## config.mk

```make
export PLATFORM = ihp-sg13g2
export DESIGN_NAME = detector_jogada
export DESIGN_NICKNAME = d
export VERILOG_FILES = /design/src/rtl/detector_jogada_pkg.sv /design/src/rtl/detector_jogada_sincronizador_2ff.sv /design/src/rtl/detector_jogada.sv
export SDC_FILE = /design/constraint.sdc
export NUM_CORES = 1
export LEC_CHECK = 0
export ABC_AREA = 1
export BUFFER_PORTS_ARGS = -buffer_cell sg13g2_buf_4
export CORE_MARGIN = 20
export CORE_UTILIZATION = 57
export DETAILED_ROUTE_END_ITERATION = 7
export HOLD_SLACK_MARGIN = 0.1
export PLACE_DENSITY_LB_ADDON = 0.1
export SYNTH_ARGS = -nofsm -noshare
export SYNTH_HDL_FRONTEND = slang
export SYNTH_SLANG_ARGS = --single-unit
```

## constraint.sdc

```tcl
create_clock -name clock -period 3.7 [get_ports clock]
set_clock_uncertainty 0.1 [all_clocks]
set_input_delay 0.37 -clock clock [delete_from_list [all_inputs] [get_ports clock]]
set_output_delay 0.37 -clock clock [all_outputs]
set_load 0.01 [all_outputs]
```

## src/rtl/detector_jogada_pkg.sv

```systemverilog
// Shared definitions for the memory-game input stage: FSM codes, default bus width
// and the one-hot test used on the synchronised button bus.
package detector_jogada_pkg;

  localparam int N_BOTOES_PADRAO = 4;
  localparam int VEC_MAX         = 32;

  localparam logic [1:0] OCIOSO      = 2'd0;
  localparam logic [1:0] ESTABILIZA  = 2'd1;
  localparam logic [1:0] PRESSIONADO = 2'd2;
  localparam logic [1:0] SOLTANDO    = 2'd3;

  // Callers zero-extend narrower buses to VEC_MAX bits.
  function automatic logic um_quente(input logic [VEC_MAX-1:0] v);
    return (v != '0) && ((v & (v - VEC_MAX'(1))) == '0);
  endfunction

endpackage

```

## src/rtl/detector_jogada_sincronizador_2ff.sv

```systemverilog
// Two-flop synchroniser for an asynchronous bus; each bit is synchronised independently.
module sincronizador_2ff #(
  parameter int W = 4
) (
  input  logic         clk_i,
  input  logic         rst_n_i,
  input  logic [W-1:0] d_i,
  output logic [W-1:0] q_o
);

  logic [W-1:0] meta_q;
  logic [W-1:0] sinc_q;

  always_ff @(posedge clk_i or negedge rst_n_i) begin
    if (!rst_n_i) begin
      meta_q <= '0;
      sinc_q <= '0;
    end else begin
      meta_q <= d_i;
      sinc_q <= meta_q;
    end
  end

  assign q_o = sinc_q;

endmodule

```

## src/rtl/detector_jogada.sv

```systemverilog
// Button input stage: synchronise, debounce press and release, accept single-button
// presses while enabled, and emit a latched one-hot move plus a one-cycle strobe.
module detector_jogada
  import detector_jogada_pkg::*;
#(
  parameter int N_BOTOES        = N_BOTOES_PADRAO,
  parameter int DEBOUNCE_CICLOS = 50000,
  parameter int W_CONT          = 16
) (
  input  logic                clock,
  input  logic                reset,
  input  logic                habilita,
  input  logic [N_BOTOES-1:0] botoes,
  output logic [N_BOTOES-1:0] jogada,
  output logic                jogada_feita,
  output logic                multiplos,
  output logic [3:0]          db_estado
);

  localparam logic [W_CONT-1:0] LIMITE = W_CONT'(DEBOUNCE_CICLOS - 1);

  logic [N_BOTOES-1:0] sb;

  logic [1:0]          estado_q, estado_d;
  logic [W_CONT-1:0]   cont_q,   cont_d;
  logic [N_BOTOES-1:0] cand_q,   cand_d;
  logic [N_BOTOES-1:0] jogada_q, jogada_d;
  logic                feita_q,  feita_d;
  logic                mult_q,   mult_d;
  logic                sb_um;

  sincronizador_2ff #(.W(N_BOTOES)) u_sinc (
    .clk_i  (clock),
    .rst_n_i(reset),
    .d_i    (botoes),
    .q_o    (sb)
  );

  assign sb_um = um_quente(VEC_MAX'(sb));

  always_comb begin
    estado_d = estado_q;
    cont_d   = cont_q;
    cand_d   = cand_q;
    jogada_d = jogada_q;
    feita_d  = 1'b0;
    mult_d   = (estado_q == OCIOSO) && (sb != '0) && !sb_um;

    case (estado_q)
      OCIOSO: begin
        cont_d = '0;
        if (habilita && sb_um) begin
          estado_d = ESTABILIZA;
          cand_d   = sb;
        end
      end
      ESTABILIZA: begin
        // Any bus change or loss of the turn restarts detection from idle.
        if ((sb != cand_q) || !habilita) begin
          estado_d = OCIOSO;
          cont_d   = '0;
        end else if (cont_q == LIMITE) begin
          estado_d = PRESSIONADO;
          jogada_d = cand_q;
          feita_d  = 1'b1;
          cont_d   = '0;
        end else begin
          cont_d = cont_q + W_CONT'(1);
        end
      end
      PRESSIONADO: begin
        cont_d = '0;
        if (sb == '0) estado_d = SOLTANDO;
      end
      SOLTANDO: begin
        if (sb != '0) begin
          estado_d = PRESSIONADO;
          cont_d   = '0;
        end else if (cont_q == LIMITE) begin
          estado_d = OCIOSO;
          cont_d   = '0;
        end else begin
          cont_d = cont_q + W_CONT'(1);
        end
      end
      default: begin
        estado_d = OCIOSO;
        cont_d   = '0;
      end
    endcase
  end

  always_ff @(posedge clock or negedge reset) begin
    if (!reset) begin
      estado_q <= OCIOSO;
      cont_q   <= '0;
      cand_q   <= '0;
      jogada_q <= '0;
      feita_q  <= 1'b0;
      mult_q   <= 1'b0;
    end else begin
      estado_q <= estado_d;
      cont_q   <= cont_d;
      cand_q   <= cand_d;
      jogada_q <= jogada_d;
      feita_q  <= feita_d;
      mult_q   <= mult_d;
    end
  end

  assign jogada       = jogada_q;
  assign jogada_feita = feita_q;
  assign multiplos    = mult_q;
  assign db_estado    = {2'b00, estado_q};

endmodule

```

## ihp-sg13g2_excerpts/config.mk

```make
# From ihp-sg13g2/config.mk (excerpt)
# The design's config.mk overrides what is set with ?=.
export DONT_USE_CELLS += \
sg13g2_lgcp_1 \
sg13g2_sighold \
sg13g2_slgcp_1 \
sg13g2_dfrbp_2
export MIN_ROUTING_LAYER    ?= Metal2
export MAX_ROUTING_LAYER    ?= Metal5
```

## ihp-sg13g2_excerpts/tech.lef

```lef
# From ihp-sg13g2/lef/sg13g2_tech.lef (excerpt)
LAYER Metal1
  TYPE ROUTING ;
  DIRECTION HORIZONTAL ;
  PITCH 0.42 ;
  WIDTH 0.16 ;
END Metal1
LAYER Metal2
  TYPE ROUTING ;
  DIRECTION VERTICAL ;
  PITCH 0.48 ;
  WIDTH 0.20 ;
END Metal2
LAYER Metal3
  TYPE ROUTING ;
  DIRECTION HORIZONTAL ;
  PITCH 0.42 ;
  WIDTH 0.20 ;
END Metal3
LAYER Metal4
  TYPE ROUTING ;
  DIRECTION VERTICAL ;
  PITCH 0.48 ;
  WIDTH 0.20 ;
END Metal4
LAYER Metal5
  TYPE ROUTING ;
  DIRECTION HORIZONTAL ;
  PITCH 0.42 ;
  WIDTH 0.20 ;
END Metal5
# From ihp-sg13g2/lef/sg13g2_stdcell.lef (excerpt)
SITE CoreSite
  CLASS CORE ;
  SIZE 0.48 BY 3.78 ;
END CoreSite
```

## ihp-sg13g2_excerpts/setRC.tcl

```tcl
# From ihp-sg13g2/setRC.tcl (excerpt)
# Resistance in kohm and capacitance in pF, per um of wire. Final timing uses extracted values instead.
set_layer_rc -layer Metal2 -resistance 2.53519E-03 -capacitance 1.69121E-04
set_layer_rc -layer Metal3 -resistance 1.54329E-03 -capacitance 1.82832E-04
set_layer_rc -layer Metal4 -resistance 6.31424E-04 -capacitance 1.66454E-04
set_layer_rc -layer Metal5 -resistance 6.84051E-04 -capacitance 8.57431E-05
set_wire_rc -signal -resistance 2.07259E-03 -capacitance 1.73072E-04
set_wire_rc -clock -resistance 2.48603E-03 -capacitance 1.44812E-04
```

## ihp-sg13g2_excerpts/cells.lib

```liberty
/* An excerpt, not the whole library; the values are those that the flow read. It holds, for a
   selection of cell families, the type with the most instances after synthesis of the first run.
   Some cells of the worst setup path after synthesis of the first run are included. Delay tables
   are given for some arcs of that path. Further tables are examples, with their first few index
   points only. Everything else is left out. */
/* ihp-sg13g2/lib/sg13g2_stdcell_typ_1p20V_25C.lib */
library (sg13g2_stdcell_typ_1p20V_25C) {
  delay_model : table_lookup;
  capacitive_load_unit (1,pf);
  leakage_power_unit : "1pW";
  time_unit : "1ns";
  voltage_unit : "1V";
  nom_temperature : 25;
  nom_voltage : 1.2;
  operating_conditions (sg13g2_stdcell_typ_1p20V_25C) {
    process : 1;
    temperature : 25;
    voltage : 1.2;
  }
  power_lut_template (POWER_7x7ds1) {
    variable_1 : input_transition_time;
    variable_2 : total_output_net_capacitance;
  }
  lu_table_template (TIMING_DELAY_7x7ds1) {
    variable_1 : input_net_transition;
    variable_2 : total_output_net_capacitance;
  }
  power_lut_template (passive_POWER_7x1ds1) {
    variable_1 : input_transition_time;
  }
  cell (sg13g2_dfrbpq_1) {
    area : 48.9888;
    cell_leakage_power : 510.516;
    pin (Q) {
      direction : "output";
      function : "IQ";
    }
    pin (CLK) {
      direction : "input";
      capacitance : 0.00276968;
      internal_power () {
        rise_power (passive_POWER_7x1ds1) {
          index_1 ("0.0186, 0.0966");
          values ( \
            "0.0110468, 0.0106605" \
          );
        }
      }
    }
    pin (D) {
      direction : "input";
      capacitance : 0.00141962;
    }
    pin (RESET_B) {
      direction : "input";
      capacitance : 0.00508666;
    }
    ff (IQ,IQN) {
      clear : "RESET_B'";
      clocked_on : "CLK";
      next_state : "D";
    }
  }
  cell (sg13g2_inv_1) {
    area : 5.4432;
    cell_leakage_power : 63.0032;
    pin (Y) {
      direction : "output";
      function : "!(A)";
    }
    pin (A) {
      direction : "input";
      capacitance : 0.00286745;
    }
  }
  cell (sg13g2_nand3_1) {
    area : 9.072;
    pin (Y) {
      direction : "output";
      function : "!(A*B*C)";
      timing () {
        related_pin : "A";
        timing_sense : negative_unate;
        timing_type : combinational;
        cell_fall (TIMING_DELAY_7x7ds1) {
          index_1 ("0.0186, 0.0966, 0.174, 0.3294, 0.6408, 1.263, 2.5074");
          index_2 ("0.001, 0.0234, 0.039, 0.0648, 0.108, 0.18, 0.3");
          values ( \
            "0.0439296, 0.180243, 0.273306, 0.426913, 0.684112, 1.11264, 1.82685", \
            "0.0694206, 0.217081, 0.310674, 0.464647, 0.722055, 1.15111, 1.86538", \
            "0.0856332, 0.252329, 0.347774, 0.502035, 0.759518, 1.18809, 1.90242", \
            "0.108146, 0.311207, 0.416124, 0.575859, 0.834069, 1.2623, 1.97746", \
            "0.140848, 0.401689, 0.527262, 0.708536, 0.98259, 1.41476, 2.12781", \
            "0.187646, 0.531913, 0.692326, 0.915855, 1.23504, 1.70455, 2.43509", \
            "0.254861, 0.712685, 0.926169, 1.21319, 1.61689, 2.17871, 2.99382" \
          );
        }
      }
    }
    pin (A) {
      direction : "input";
      capacitance : 0.00287977;
    }
    pin (B) {
      direction : "input";
      capacitance : 0.00300949;
    }
    pin (C) {
      direction : "input";
      capacitance : 0.00297917;
    }
  }
  cell (sg13g2_nor2_1) {
    area : 7.2576;
    cell_leakage_power : 82.9235;
    pin (Y) {
      direction : "output";
      function : "!(A+B)";
      internal_power () {
        related_pin : "B";
        rise_power (POWER_7x7ds1) {
          index_1 ("0.0186, 0.0966");
          index_2 ("0.001, 0.0234, 0.039");
          values ( \
            "0.00214703, 0.00254861, 0.00255102", \
            "0.00206685, 0.00230515, 0.00233929" \
          );
        }
      }
    }
    pin (A) {
      direction : "input";
      capacitance : 0.00304068;
    }
    pin (B) {
      direction : "input";
      capacitance : 0.00291906;
    }
  }
  cell (sg13g2_nor2b_2) {
    area : 12.7008;
    pin (Y) {
      direction : "output";
      function : "!(A+!B_N)";
      timing () {
        related_pin : "B_N";
        timing_sense : positive_unate;
        timing_type : combinational;
        cell_rise (TIMING_DELAY_7x7ds1) {
          index_1 ("0.0186, 0.0966, 0.174, 0.3294, 0.6408, 1.263, 2.5074");
          index_2 ("0.001, 0.0468, 0.078, 0.1296, 0.216, 0.36, 0.6");
          values ( \
            "0.0785573, 0.213982, 0.30378, 0.452294, 0.700361, 1.11411, 1.80351", \
            "0.116584, 0.252127, 0.34221, 0.490906, 0.739416, 1.15316, 1.84362", \
            "0.14183, 0.278166, 0.368214, 0.51686, 0.765546, 1.17908, 1.86885", \
            "0.178896, 0.316831, 0.406917, 0.555457, 0.803968, 1.21797, 1.90772", \
            "0.230183, 0.372619, 0.462722, 0.611102, 0.859727, 1.27363, 1.96328", \
            "0.299348, 0.451771, 0.541562, 0.690273, 0.938432, 1.35275, 2.04218", \
            "0.39223, 0.563752, 0.653312, 0.801278, 1.05065, 1.46385, 2.15312" \
          );
        }
      }
    }
    pin (A) {
      direction : "input";
      capacitance : 0.00567165;
    }
    pin (B_N) {
      direction : "input";
      capacitance : 0.00268047;
    }
  }
}
```

After elaboration in Yosys (flattened, before gate mapping)

Index checks and enable logic that the tools add are counted.

Flip-flop bits (word level): 36
Bits of input ports: 7
Output and inout port bits: 10
Word-level logic and storage cells: 50

Add/sub/neg operators: 2
Equality and inequality tests: 9
Multiplexer cells: 14
Bitwise operators: 2
Reductions and logical operators: 15

Operator list:

| cell                                                                | count |
|---|---|
| 16-bit two-way mux                                                  | 3 |
| 16-bit one-hot mux with 3 select lines                              | 1 |
| 4-bit by 32-bit bitwise AND with 32-bit output                      | 1 |
| 32-bit logical NOT                                                  | 1 |
| 16-bit by 1-bit adder with 16-bit output (second input constant)    | 1 |
| 16-bit == test (second input constant)                              | 1 |
| 2-bit two-way mux                                                   | 6 |
| 2-bit one-hot mux with 4 select lines                               | 1 |
| 3-bit != test (second input constant)                               | 2 |
| 4-bit by 1-bit subtractor with 5-bit output (second input constant) | 1 |
| 2-bit == test (second input constant)                               | 2 |
| 1-bit logical AND                                                   | 4 |
| 4-bit logical NOT                                                   | 1 |
| 4-bit != test                                                       | 1 |
| 4-bit AND reduction                                                 | 1 |
| 4-bit nonzero test                                                  | 1 |
| 1-bit two-way mux                                                   | 3 |
| 3-bit AND reduction                                                 | 1 |
| 2-bit by 1-bit == test with 1-bit output (second input constant)    | 1 |
| 1-bit logical NOT                                                   | 2 |
| 2-bit logical NOT                                                   | 1 |
| 2-bit by 1-bit != test with 1-bit output (second input constant)    | 1 |
| 2-bit != test (second input constant)                               | 1 |
| 2-bit AND reduction                                                 | 1 |
| other kinds (3)                                                     | 3 |

Depth between registers and ports, before layout

Gate-level depths: netlist of the first run.

Word-level depth: 7
Gate-level depth with buffers: 11
Depth with buffers taken out: 11

Modules after synthesis

Synthesis of the first run repeated with hierarchy kept, for this count alone.

Cell total of the unflattened synthesis: 154
Area, all modules: 2794.2 sq um

Modules (own cells, without submodules):

| module            | times used | cells each | area each (sq um) | sequential area each (sq um) |
|---|---|---|---|---|
| detector_jogada   | 1          | 146        | 2402.3            | 1371.7 |
| sincronizador_2ff | 1          | 8          | 391.9             | 391.9 |

Least setup slack after synthesis of the first run

Ideal clock, no wire load.

Kind: register to register
Start: register cont_q[0]
End: register cont_q[15]
Setup time: 0.119 ns
Arrival: 1.140 ns
Required time: 3.481 ns
Setup slack: 2.341 ns
Cell stages (with the launch flop): 10
Buffers on the path: 0
Period minus slack after synthesis: 1.359 ns
Cell sequence: dfrbpq_1 > nand2_2 > nor3_2 > nand4_1 > nor3_2 > nand3_1 > nor3_2 > nand2_2 > nand2b_2 > nor2b_2

Cells in the longest elaborated chain, start to end: 4
Elaborated cells between the ends (all ways): 6
Classes of those cells: add/sub (1); eq/ne (1); mux (4)

RTL lines:

| what                                                                              | line                                         | RTL |
|---|---|---|
| start, declared                                                                   | detector_jogada.sv:25                        | `logic [W_CONT-1:0] cont_q, cont_d;` |
| start signal, assigned                                                            | detector_jogada.sv:103                       | `cont_q <= cont_d;` |
| 16-bit by 1-bit adder with 16-bit output / 16-bit == test (equally long branches) | -                                            |  |
| 16-bit two-way mux (*)                                                            | detector_jogada.sv:62, detector_jogada.sv:79 |  |
| 16-bit two-way mux (on tied branches)                                             | detector_jogada.sv:59, detector_jogada.sv:76 |  |
| 16-bit one-hot mux with 3 select lines (*)                                        | detector_jogada.sv:49                        | `case (estado_q)` |
| via cont_d[15]                                                                    | detector_jogada.sv:25                        |  |

Mark *: on every way through the listed nets, which the timed path passes. The rest lies on a longest branch.
A chain may end at the register's enable or synchronous reset.

Worst setup path in the final report of the first run

Ends and elaborated chain as after synthesis.

The excerpt's cells in the synthesized netlist of the first run

Instances and area:

| cell type        | count | area of all instances (sq um) |
|---|---|---|
| dfrbpq_1         | 36    | 1763.6 |
| nor2_1           | 26    | 188.7 |
| inv_1            | 25    | 136.1 |
| nand3_1          | 5     | 45.4 |
| nor2b_2          | 1     | 12.7 |
| other types (17) | 69    | 644.1 |
| all cells        | 162   | 2790.5 |

Slew, load and delay along the worst setup path after synthesis of the first run

Ideal clock, no wire load.

Kind: register to register
Launch clock arrival: 0.0000 ns

Arcs:

| cell type | arc      | edges        | input transition (ns) | fanout | load (pF) | cell delay (ns) |
|---|---|---|---|---|---|---|
| dfrbpq_1  | CLK -> Q | rise -> rise | 0.0000                | 3      | 0.0120    | 0.1792 |
| nand2_2   | B -> Y   | rise -> fall | 0.0592                | 3      | 0.0111    | 0.0693 |
| nor3_2    | C -> Y   | fall -> rise | 0.0495                | 4      | 0.0118    | 0.1049 |
| nand4_1   | A -> Y   | rise -> fall | 0.1128                | 3      | 0.0111    | 0.1722 |
| nor3_2    | C -> Y   | fall -> rise | 0.1647                | 4      | 0.0118    | 0.1358 |
| nand3_1   | A -> Y   | rise -> fall | 0.1285                | 3      | 0.0111    | 0.1460 |
| nor3_2    | C -> Y   | fall -> rise | 0.1278                | 4      | 0.0146    | 0.1406 |
| nand2_2   | A -> Y   | rise -> fall | 0.1395                | 2      | 0.0084    | 0.0769 |
| nand2b_2  | B -> Y   | fall -> rise | 0.0574                | 1      | 0.0027    | 0.0324 |
| nor2b_2   | B_N -> Y | rise -> rise | 0.0248                | 1      | 0.0014    | 0.0828 |

Arrival: 1.1400 ns
Required time: 3.4811 ns
Setup slack: 2.3412 ns

==> results.md, run 1 <==
Floorplanning:
- The total number of placement rows is 17.
- The initial core utilization is 62.39%.
- The total area inside the core boundary comes to 4473 um^2.
- The well tap count is 0.
- In this run the horizontal extent of the chip is 110.0 um.
- The die is 110.0 um tall.
- The floorplan step defined a die boundary enclosing 12,090 um^2.
- The I/O pin count is 17.

Job:
- Max-cap violations in this run came to 0.

Timing:
- The final critical path takes up 44.74% of the cycle.
- The fmax is 604.1 MHz.
- Measured against its own limit, the worst slew margin works out to 88.14%.
- The number of max-fanout violations in the final report is 0.
- The final-report max-slew violation count is 0.
- The worst path needs 1655 ps of the cycle, external delays included.
- Setup repair after global routing left no endpoint under its margin.
- Setup violations remaining at the end of the flow were counted as 0.
- Hold is met by 98.64 ps.
- The smallest setup slack after layout is 2045 ps.
- The count of final hold-check violations is 0.
- The actual slew at the worst max-slew pin is 297.4 ps.
- The sum of negative setup slack is 0 ps.

Place:
- The worst slack after detailed placement is 2061 ps.
- Buffers placed on the I/O ports in this run total 14.
- The routability congestion estimate is 0.5103.
- Once placement finished, the instance area stood at 3030 um^2.
- The detailed placement HPWL is 3026 um.

Routing:
- The routed layout has 1,149 vias.
- The number of detailed-route iterations in the first pass is 4.
- The average wire length per cell after detail routing is 20.01 um.
- The detailed router's first-iteration violation count is 69.
- The final wirelength is 3942 um.
- The residual antenna-violating net count after detailed routing is 0.
- The via density per instance is 5.832.
- For this run, design rule violations remaining after detail routing come to 0.

Synth:
- The post-synthesis area per instance is 17.23 um^2.
- Synthesis handed over a netlist of 162 instances.
- The post-synthesis share of cell area spent on xor and xnor gates is 0%.
- The most used flip-flop cell after synthesis is sg13g2_dfrbpq_1.
- The netlist area before placement is 2791 um^2.
- The fraction of the mapped netlist area in compound gates is 5.135%.
- Sorting the synthesized cells by area gives the leading types as sg13g2_dfrbpq_1 63%, sg13g2_nor2_1 6.8%, sg13g2_nand2_1 4.9%.
- The count of distinct cell types in the synthesized netlist is 22.
- The number of warning messages in the yosys log is 1.
- The combinational family with the most area after synthesis is simple AND/OR/NAND/NOR gates.
- The flip-flop and latch count after synthesis is 36.
- The sequential area share after synthesis is 63.20%.
- By count the netlist is led by 36 x sg13g2_dfrbpq_1, 26 x sg13g2_nor2_1, 25 x sg13g2_inv_1.
- The synthesized netlist devotes 26.01% of its cell area to simple gates.
- The most common cell in the synthesized netlist is sg13g2_dfrbpq_1.
- The share of synthesized area spent on multiplexers is 0%.
- The area share of the largest cell type after synthesis is 63.20%.
- The biggest area contributor in the post-synthesis netlist is sg13g2_dfrbpq_1.

Worst setup path:
- The cell depth of the worst flop-to-flop path is 9.
- The kind of launch point of the worst setup path is a flip-flop.
- The delay of the slowest cell on the worst path is 230 ps.
- The setup slack of the worst register-to-register path is 2040 ps.
- The signal on the critical path passes through nand2_2 -> nor3_2 -> nand4_1 -> nor3_2 -> nand3_1 -> nor3_2 -> nand2_2 -> nand2b_2 -> nor2b_2.
- The kind of end point of the critical path is a flip-flop.
- The endpoint arrival time on the critical path is 1650 ps.
- The critical path is of the flip-flop to flip-flop type.
- The largest individual stage delay along the critical path comes from the cell sg13g2_nand4_1.
- The dominant cell type by count on the critical path is sg13g2_nor3_2.
- In this run the worst path has a maximum fanout of 4.
- The endpoint required time on the critical path is 3700 ps.

CTS:
- The longest clock path from root to sink contains 2 buffers.
- The CTS buffer count is 9.
- TritonCTS built the clock tree.
- Buffers added to address setup during post-CTS repair amount to 0.
- The root buffer cell chosen for the clock tree is sg13g2_buf_4.
- Clock-pin slew was measured on the worst setup and hold paths at 40 ps.
- For this design, the sink count on the clock tree is 36.
- The count of H-tree levels built during CTS is 3.
- At the later pin of the worst-skew pair, clock insertion delay measures 220 ps.

Min path:
- The number of stages on the worst hold path is 0.
- The classification of the worst-slack hold path is flip-flop to flip-flop.

Global routing:
- The via count of the first global-routing pass was 1,178.
- The global route total overflow is 0.
- Across every metal layer, demand over resource in global routing totals 5.090%.
- Entering global routing, the biggest net connects 9 pins.
- The first global-routing pass estimated 6696 um of wire.
- The number of antenna violations at the first check in global routing was 0.

Layout:
- The area of all placed cells without fillers is 3231 um^2.
- The number of antenna diodes in the final layout is 0.
- The layout-stage area growth over the synthesis result is 15.80%.
- In the final layout, the share of cells above drive strength 1 is 15.23%.
- At the end of the flow the core is filled with cells to 72.25%.
- In the final design database the tool counted 202 nets.
- The layout filler cell count is 195.

Status:
- The flow ran to the end, and the final reports show no timing, DRC or antenna violations.

Power and ir drop:
- The peak supply drop is 0.003063 V.
- The leakage power figure is 97.45 nW.
- In this run the power density over the cells is 259.5 nW/um^2.
-- what timing repair did --
| action | 4_1_cts | 5_1_grt |
|---|---|---|
| hold buffers | 3 | 0 |
| gates resized for setup | 0 | 0 |
| hold endpoints to repair | 3 | 0 |
-- power by group --
part	switching [W]	internal [W]	total, W
logic	0.0000406	0.0000330	0.0000737
registers	0.0000150	0.000571	0.000586
clock network	0.0000865	0.0000922	0.000179
-- cells in the final DEF (no fill, tap or decap), drive strengths merged --
cell,synthesis,final
dfrbpq,36,36
inv,25,29
buf,2,29
nor2,26,26
nand2,21,21
nor3,16,16
o21ai,10,10
nand3,5,5
nand4,4,4
nor2b,4,4
nor4,3,3
a21oi,3,3
dlygate4sd3,0,3
tielo,1,2
nand2b,2,2
or3,1,1
a22oi,1,1
a221oi,1,1
nand3b,1,1
-- area by class of cell --
type                       instances  area (um^2)  share of cell area, %
clock inverter                     4        21.77                 0.6738
clock buffer                       9        130.6                  4.043
multi-input combinational         98        869.1                  26.89
tie                                2        14.52                 0.4492
sequential                        36         1764                  54.58
timing repair buffer              23        295.7                  9.152
inverter                          25        136.1                  4.211
-- worst max-delay path, delay by kind of cell, from the launching register on --
kind          cells  cell delay, ps
simple gates      9            1230
flops             1             210
-- stage by stage --
stage	total power [W]	std cells
final	0.0008384	197
after global routing	0.0008726	197
after CTS	0.0008434	197
after detailed placement	0.0006637	181
after global placement	0.0006616	181
after floorplan	0.0006278	163
-- layer usage --
layer   share of wire, %  up-vias  GRT usage, %  wire [um]
Metal5                 0        -             0          0
Metal1                 -      620             -          -
Metal2                49      511         11.81       1950
Metal4               1.8        0             0         69
Metal3                49       18         8.892       1922
-- worst paths after layout --
kind / from / to
worst max-delay path: cont_q[0] / cont_q[15]
worst min-delay path: u_sinc.meta_q[0] / u_sinc.q_o[0]
worst max register to register: cont_q[0] / cont_q[15]
worst min register to register: u_sinc.meta_q[0] / u_sinc.q_o[0]
max in group asynchronous: reset / u_sinc.q_o[0]
min in group asynchronous: reset / cont_q[3]
-- state kept, by name, indices dropped and copies added, names as in the netlist --
register       flops
u_sinc.q_o         4
cand_q             4
u_sinc.meta_q      4
multiplos          1
cont_q            16
estado_q           2
jogada_feita       1
jogada             4
-- kinds of logic after synthesis --
group / after synthesis
and+or+nand+nor: 83
DFF: 36
buffers and inverters: 27
AOI/OAI and AO/OA: 15
other: 1
(Power assumes the default switching activity.)
==> run 2: changes to the inputs <==
- ABC_AREA: 1 -> 0
- CORE_UTILIZATION: 57 -> 52
- clock period: 3.7 -> 1.4 ns (I/O delays scaled with it)
==> run 2 against run 1 <==
Against the previous run:
- critical path depth down 4
- critical endpoint unchanged
- fmax up 24%
- largest cell class unchanged
- non-clock buffer count up 12
- synthesized cell count up 0.62%
- critical path type unchanged
- sequential cell count unchanged
- largest power group unchanged
- utilization down 7.4 points
- clock power rose to 2.7 times the previous value
- worst setup slack worse by 2000 ps
- first-iteration DRC count down 42%
- highest routed layer unchanged
==> results.md, run 2 <==
Synth:
- In the post-synthesis netlist, the cell with the most instances is sg13g2_dfrbpq_1.
- Ranked by total cell area, the synthesized netlist is headed by sg13g2_dfrbpq_1 57%, sg13g2_xor2_1 7.5%, sg13g2_nor2_1 5.6%.
- The flip-flop and latch count after synthesis came to 36 (unchanged).
- The most used flip-flop cell after synthesis is sg13g2_dfrbpq_1.
- The cell taking the most area after synthesis is sg13g2_dfrbpq_1.
- In the synthesized netlist, the cells that appear most often are 36 x sg13g2_dfrbpq_1, 24 x sg13g2_nor2_1, 16 x sg13g2_xor2_1.
- The cell count after synthesis is 163 (+0.62%).
- The number of warning messages in the yosys log was 1 (unchanged).
- The post-synthesis area per instance is 18.95 um^2 (+10%).
- The count of distinct cell types in the synthesized netlist is 26 (+18%).
- The netlist area before placement is 3088 um^2 (+11%).
- The area share of the largest cell type after synthesis is 57.11% (-6.1 points).
- The sequential area share after synthesis came to 57.11% (-6.1 points).

Timing:
- The worst hold margin came to 102.8 ps (+4.134 ps).
- The actual slew at the worst max-slew pin is 257.3 ps (-40.07 ps).
- The smallest setup slack after layout is 70.10 ps (-1975 ps).
- The final period utilization came to 94.99% (+50 points).
- Setup repair after global routing left no endpoint under its margin.
- The number of max-fanout violations in the final report is 0 (unchanged).
- The final critical path time including I/O delays and setup is 1330 ps (-325.4 ps).
- The final-report max-slew violation count is 0 (unchanged).
- The count of final hold-check violations is 0 (unchanged).
- The sum of negative setup slack is 0 ps (unchanged).
- The number of failing setup endpoints in the final timing report is 0 (unchanged).
- The fmax is 751.9 MHz (+24%).
- The headroom to the max-slew limit is 89.74% (+1.6 points).

Layout:
- The library cells used most frequently in the layout, excluding fill and tap cells, are 36 x sg13g2_dfrbpq_1, 24 x sg13g2_nor2_1, 23 x sg13g2_buf_4.
- The layout filler cell count is 262 (+34%).
- The library cell used most frequently in the layout, excluding fill and tap cells, is sg13g2_dfrbpq_1.
- The count of antenna diodes in the layout was 0 (unchanged).
- The number of flip-flops in the largest register is 16 (unchanged).
- The layout-stage area growth over the synthesis result is 15.75% (about the same).
- The fraction of final layout cells with drive strength greater than 1 came to 12.25% (-3.0 points).
- The register bank with the most flops is cont_q.
- The total number of nets in the final design was 209 (+3.5%).

CTS:
- The clock tree root driver cell is sg13g2_buf_4.
- The CTS buffer count was 9 (unchanged).
- The clock tree from TritonCTS is done.
- The clock transition at the registers of the reported paths is 40 ps (about the same).
- The count of H-tree levels built during CTS is 3 (unchanged).
- The clock sink count came to 36 (unchanged).
- The number of buffers added for setup after CTS came to 0 (unchanged).
- The clock network latency to the later pin of the worst-skew pair is 220 ps (about the same).
- The post-cts resize count is 0 (unchanged).
- The number of buffers inserted for hold repair after clock tree synthesis is 7 (+4).
- The maximum number of buffers from clock root to sink is 2 (unchanged).

Place:
- The number of I/O port buffers is 14 (unchanged).
- The routability congestion estimate is 0.5028 (-1.5%).
- The worst slack after detailed placement came to 96.33 ps (-1964 ps).
- The detailed placement HPWL was 3374 um (+12%).

Floorplanning:
- The well tap count is 0 (unchanged).
- The total number of placement rows is 19 (+2).
- The initial core utilization was 55.99% (-6.4 points).
- The die extent in y is 117.1 um (+6.4%).
- The total core area came to 5516 um^2 (+23%).
- The horizontal die dimension is 117.1 um (+6.4%).
- The I/O pin count came to 17 (unchanged).
- The die area is 13,700 um^2 (+13%).

Worst setup path:
- The critical path goes through and4_1 -> and4_1 -> nand4_1 -> xor2_1 -> nor2_2.
- The cell at the slowest stage of the critical path is sg13g2_and4_1.
- STA classifies the critical path startpoint as a flip-flop.
- The launching point of the worst reg2reg path is cont_q[0].
- STA classifies the critical path endpoint as a flip-flop.
- The endpoint required time on the critical path was 1400 ps (-2300 ps).
- The setup slack of the worst register-to-register path is 70 ps (-1970 ps).
- The delay of the slowest cell on the worst path is 280 ps (+50 ps).
- The endpoint identified for the worst register-to-register timing path is cont_q[15].
- The critical setup path kind is flip-flop to flip-flop.
- The capture point of the critical path is cont_q[15].
- The cell depth of the worst flop-to-flop path came to 5 (-4).
- The most numerous cell type found on the critical path is sg13g2_and4_1.
- The endpoint arrival time on the critical path is 1330 ps (-320 ps).
- The biggest fanout along the worst timing path is 7 (+3).
- In this run the worst setup path begins at cont_q[0].

Routing:
- The average wire length per cell after detail routing came to 22.57 um (+13%).
- The detailed router's first-iteration violation count came to 40 (-42%).
- The final wirelength was 4604 um (+17%).
- The residual antenna-violating net count after detailed routing was 0 (unchanged).
- The number of detailed-route iterations in the first pass is 4 (unchanged).
- The via density per instance was 6.049 (+3.7%).
- The number of vias after detailed routing was 1,234 (+7.4%).
- The total DRC errors in the routed layout came to 0 (unchanged).

Power and ir drop:
- The total power divided by cell area came to 546.5 nW/um^2 (+110%).
- The leakage power figure is 143.0 nW (+47%).
- The peak supply drop came to 0.004703 V (+54%).
- The overall power was 0.001953 W (+130%).

Global routing:
- The overall global routing resource usage was 5.034% (-0.056 points).
- The global-route wire length before repair is 7574 um (+13%).
- The global route total overflow came to 0 (unchanged).
- The via count of the first global-routing pass is 1,283 (+8.9%).
- The number of antenna violations at the first check in global routing is 0 (unchanged).
- The largest net degree at the start of global routing is 9 (unchanged).

Min path:
- The path class of the tightest hold or removal check is flip-flop to flip-flop.

Status:
- The run finished with clean final reports.

Job:
- The reported max-cap violation count is 0 (unchanged).
## run 2: changes by cell type after synthesis, sizes merged, moves of 5 or more
| cell | before | now |
|---|---|---|
| inv | 25 | 4 |
| nand2 | 21 | 5 |
| xor2 | 0 | 16 |
| nor3 | 16 | 6 |
| xnor2 | 0 | 7 |
| buf | 2 | 8 |
| and3 | 0 | 5 |
## run 2: cells by family (layout without fill, tap and decap cells)
logic type | count (synthesis) | count (layout) | synth area share, %
AND/OR/NAND/NOR | 71 | 71 | 20.74
flip-flops | 36 | 36 | 57.11
XOR/XNOR | 23 | 23 | 10.81
AO/OA/AOI/OAI | 16 | 16 | 5.048
buffers and inverters | 12 | 52 | 3.702
multiplexers | 4 | 4 | 2.350
other | 1 | 2 | 0.2350
## run 2: cell type report
class	instances	area (um^2)	area share, %
sequential	36	1764	49.34
timing repair buffer	35	419.1	11.73
clock inverter	4	21.77	0.6091
multi-input combinational	114	1203	33.65
clock buffer	9	130.6	3.655
tie	2	14.52	0.4061
inverter	4	21.77	0.6091
## run 2: per-stage QoR
stage	instance area (um^2)	util [%]	instances
finish	3574	64.80	204
global route	3574	64.80	204
CTS	3574	64.80	204
detailed placement	3308	59.97	184
global placement	3308	59.97	184
floorplan	3095	-	164
## run 2: worst min-delay path by stage
stage	slack, ps	cells past startpoint	from	end
2_1_floorplan	70	0	botoes[0]	u_sinc.meta_q[0]
4_1_cts	100	0	u_sinc.meta_q[2]	u_sinc.q_o[2]
3_3_place_gp	90	0	u_sinc.meta_q[3]	u_sinc.q_o[3]
5_1_grt	110	0	u_sinc.meta_q[2]	u_sinc.q_o[2]
6_report	100	0	u_sinc.meta_q[2]	u_sinc.q_o[2]
3_5_place_dp	80	0	u_sinc.meta_q[1]	u_sinc.q_o[1]
## run 2: routing by layer
layer	track usage [%]	vias to the layer above	routed length (um)	share of wire [%]
Metal5	0	-	0	0
Metal4	0	0	94	2.0
Metal3	8.383	18	2254	49
Metal2	12.22	557	2255	49
Metal1	-	659	-	-
## run 2: worst max-delay path, delay by kind of cell, from the launching register on
| family | cells | cell delay, ps |
|---|---|---|
| xor gates and xnor gates | 1 | 130 |
| DFF | 1 | 230 |
| and+or+nand+nor | 4 | 750 |
## run 2: power by group
part / total [W] / switching, W / internal, W
clock: 0.000482 / 0.000238 / 0.000244
combinational: 0.0000743 / 0.0000373 / 0.0000369
sequential: 0.00140 / 0.00000807 / 0.00139
==> run 3: changes to the inputs <==
- CORE_UTILIZATION: 52 -> 57
- clock period: 1.4 -> 1.6 ns (I/O delays scaled with it)
==> run 3 against run 2 <==
Against the previous run:
- final cell count decreased by 1.5%
- sequential power is 13% lower
- highest routed layer unchanged
- non-clock buffer count is 3 lower
- die area shrank 5.8%
- register-to-register slack improved by 210 ps
==> results.md, run 3 (synthesis gave the netlist of run 2 again) <==
Status:
- The flow ran to the end, and the final reports show no timing, DRC or antenna violations.

Place:
- The routability congestion estimate is 0.5123 (+1.9%).
- The detailed placement HPWL was 3367 um (-0.20%).
- The number of I/O port buffers was 14 (unchanged).

Min path:
- The path class of the tightest hold or removal check is flip-flop to flip-flop.
- The worst hold path begins at u_sinc.meta_q[2].

Timing:
- The number of failing setup endpoints in the final timing report is 0 (unchanged).
- The number of max-fanout violations in the final report is 0 (unchanged).
- The sum of negative setup slack is 0 ps (unchanged).
- The headroom to the max-slew limit is 88.49% (-1.2 points).
- The count of final hold-check violations came to 0 (unchanged).
- The final-report max-slew violation count is 0 (unchanged).
- The actual slew at the worst max-slew pin is 288.6 ps (+31.30 ps).
- The fmax came to 756.4 MHz (+0.59%).
- The worst hold margin came to 98.69 ps (-4.084 ps).
- Setup repair after global routing left no endpoint under its margin.
- The final period utilization is 82.63% (-12 points).
- The final critical path time including I/O delays and setup is 1322 ps (-7.800 ps).

Global routing:
- The global route total overflow came to 0 (unchanged).
- The via count of the first global-routing pass was 1,281 (-0.16%).
- The number of antenna violations at the first check in global routing came to 0 (unchanged).
- The largest net degree at the start of global routing was 9 (unchanged).
- The overall global routing resource usage came to 5.496% (+0.46 points).
- The global-route wire length before repair came to 7524 um (-0.66%).

Worst setup path:
- The kind of end point of the critical path is a flip-flop.
- The endpoint arrival time on the critical path is 1320 ps (about the same).
- STA classifies the critical path startpoint as a flip-flop.
- The cell depth of the worst flop-to-flop path is 5 (unchanged).
- The biggest fanout along the worst timing path is 7 (unchanged).
- The launching point of the worst reg2reg path is cont_q[0].
- The most critical setup path has its startpoint at cont_q[0].
- The endpoint required time on the critical path is 1600 ps (+200 ps).
- The worst setup path is of the flip-flop to flip-flop kind.
- The capture point of the critical path is cont_q[15].
- The capturing point of the worst reg2reg path is cont_q[15].
- The setup slack of the worst register-to-register path was 280 ps (+210 ps).

CTS:
- The post-cts resize count is 0 (unchanged).
- The number of buffers added for setup after CTS is 0 (unchanged).
- The clock sink count is 36 (unchanged).
- The clock transition at the registers of the reported paths is 40 ps (about the same).
- The clock tree root driver cell is sg13g2_buf_4.
- The clock network latency to the later pin of the worst-skew pair is 220 ps (about the same).
- The maximum number of buffers from clock root to sink is 2 (unchanged).
- The CTS buffer count is 9 (unchanged).
- The count of H-tree levels built during CTS is 3 (unchanged).
- TritonCTS built the clock tree.

Layout:
- The most frequent standard cell in the layout excluding fill and tap cells is sg13g2_dfrbpq_1.
- The fraction of final layout cells with drive strength greater than 1 is 12.94% (+0.68 points).
- The total area of multi-input combinational cells came to 1203 um^2 (unchanged).
- From synthesis to final layout, the design area changed by 15.10%.
- The layout filler cell count was 238 (-9.2%).
- The register bank with the most flops is cont_q.
- The total number of nets in the final design is 206 (-1.4%).
- The count of antenna diodes in the layout came to 0 (unchanged).
- The total area of sequential cells is 1764 um^2 (unchanged).
- In the layout the commonest cells are 36 x sg13g2_dfrbpq_1, 24 x sg13g2_nor2_1, 23 x sg13g2_buf_4.
- The number of flip-flops in the largest register is 16 (unchanged).

Power and ir drop:
- The peak supply drop is 0.006068 V (+29%).
- The leakage power figure is 108.4 nW (-24%).
- The power spent charging and discharging nets was 0.0002448 W (-14%).
- The internal power component is 0.001460 W (-13%).
- The logic gate share of total power is 3.7% (about the same).
- The switching share of power is 14.35% (-0.17 points).
- The sequential group share of total power is 71.8% (+0.3 points).
- The fraction of power consumed by the clock network is 24.5% (-0.2 points).
- The total power divided by cell area is 479.8 nW/um^2 (-12%).

Floorplanning:
- The total core area is 4997 um^2 (-9.4%).
- The total number of placement rows is 18 (-1).
- The die extent in y is 113.6 um (-3.0%).
- The well tap count is 0 (unchanged).
- The die area was 12,910 um^2 (-5.8%).
- The initial core utilization was 61.80% (+5.8 points).
- The horizontal die dimension is 113.6 um (-3.0%).
- The I/O pin count was 17 (unchanged).

Routing:
- The detailed router's first-iteration violation count came to 57 (+43%).
- The residual antenna-violating net count after detailed routing is 0 (unchanged).
- The average wire length per cell after detail routing is 22.63 um (+0.28%).
- The total DRC errors in the routed layout is 0 (unchanged).
- The number of vias after detailed routing is 1,212 (-1.8%).
- The number of detailed-route iterations in the first pass is 4 (unchanged).
- The via density per instance is 6.030 (-0.32%).
- The final wirelength is 4549 um (-1.2%).

Job:
- The reported max-cap violation count is 0 (unchanged).
-- run 3: area by class of cell --
type,instances,area share [%]
clock buffers,9,3.675
clock inverters,4,0.6126
flip-flops and latches,36,49.62
tie cells,2,0.4084
multi-input cells,114,33.84
repair buffers,32,11.23
inverters,4,0.6126
-- run 3: power by group through the flow --
stage | Clock (W) | Combinational [W] | Sequential (W)
after global routing | 0.000472 | 0.0000694 | 0.00122
after CTS | 0.000429 | 0.0000632 | 0.00122
final | 0.000418 | 0.0000633 | 0.00122
after global placement | 0 | 0.0000505 | 0.00124
after floorplan | 0 | 0.0000267 | 0.00123
after detailed placement | 0 | 0.0000524 | 0.00124
-- run 3: what timing repair did --
action / in CTS / in global routing
hold buffers: 7 / 0
setup endpoints to repair: 0 / 0
hold endpoints to repair: 10 / 0
-- run 3: how the worst min path moves through the flow --
stage / slack (ps) / cells after the start / to
floorplan: 80 / 0 / u_sinc.q_o[0]
global placement: 80 / 0 / u_sinc.q_o[3]
detailed placement: 90 / 0 / u_sinc.q_o[0]
CTS: 100 / 0 / u_sinc.q_o[2]
global route: 100 / 0 / u_sinc.q_o[2]
finish: 100 / 0 / u_sinc.q_o[2]
-- run 3: routing by layer --
layer	track usage (%)	vias to the layer above	routed length (um)	part of all wire, %
Metal5	0	-	0	0
Metal4	0	0	64	1.4
Metal3	8.894	13	2225	49
Metal2	13.67	549	2259	50
Metal1	-	650	-	-
-- run 3: per-stage QoR --
step	setup WS [ps]	util (%)	area [um^2]	power, W	std cells
2_1_floorplan	374.9	-	3095	0.001262	164
3_3_place_gp	348.5	65.80	3288	0.001287	181
3_5_place_dp	298.8	65.80	3288	0.001290	181
4_1_cts	281.7	71.13	3554	0.001716	201
5_1_grt	216.2	71.13	3554	0.001764	201
6_report	277.9	71.13	3554	0.001705	201
-- run 3: worst max-delay path, cell delays in order, from the launching register on --
cell	delay (ps)
sg13g2_dfrbpq_1	230
sg13g2_and4_1	270
sg13g2_and4_1	270
sg13g2_nand4_1	150
sg13g2_xor2_1	130
sg13g2_nor2_2	50
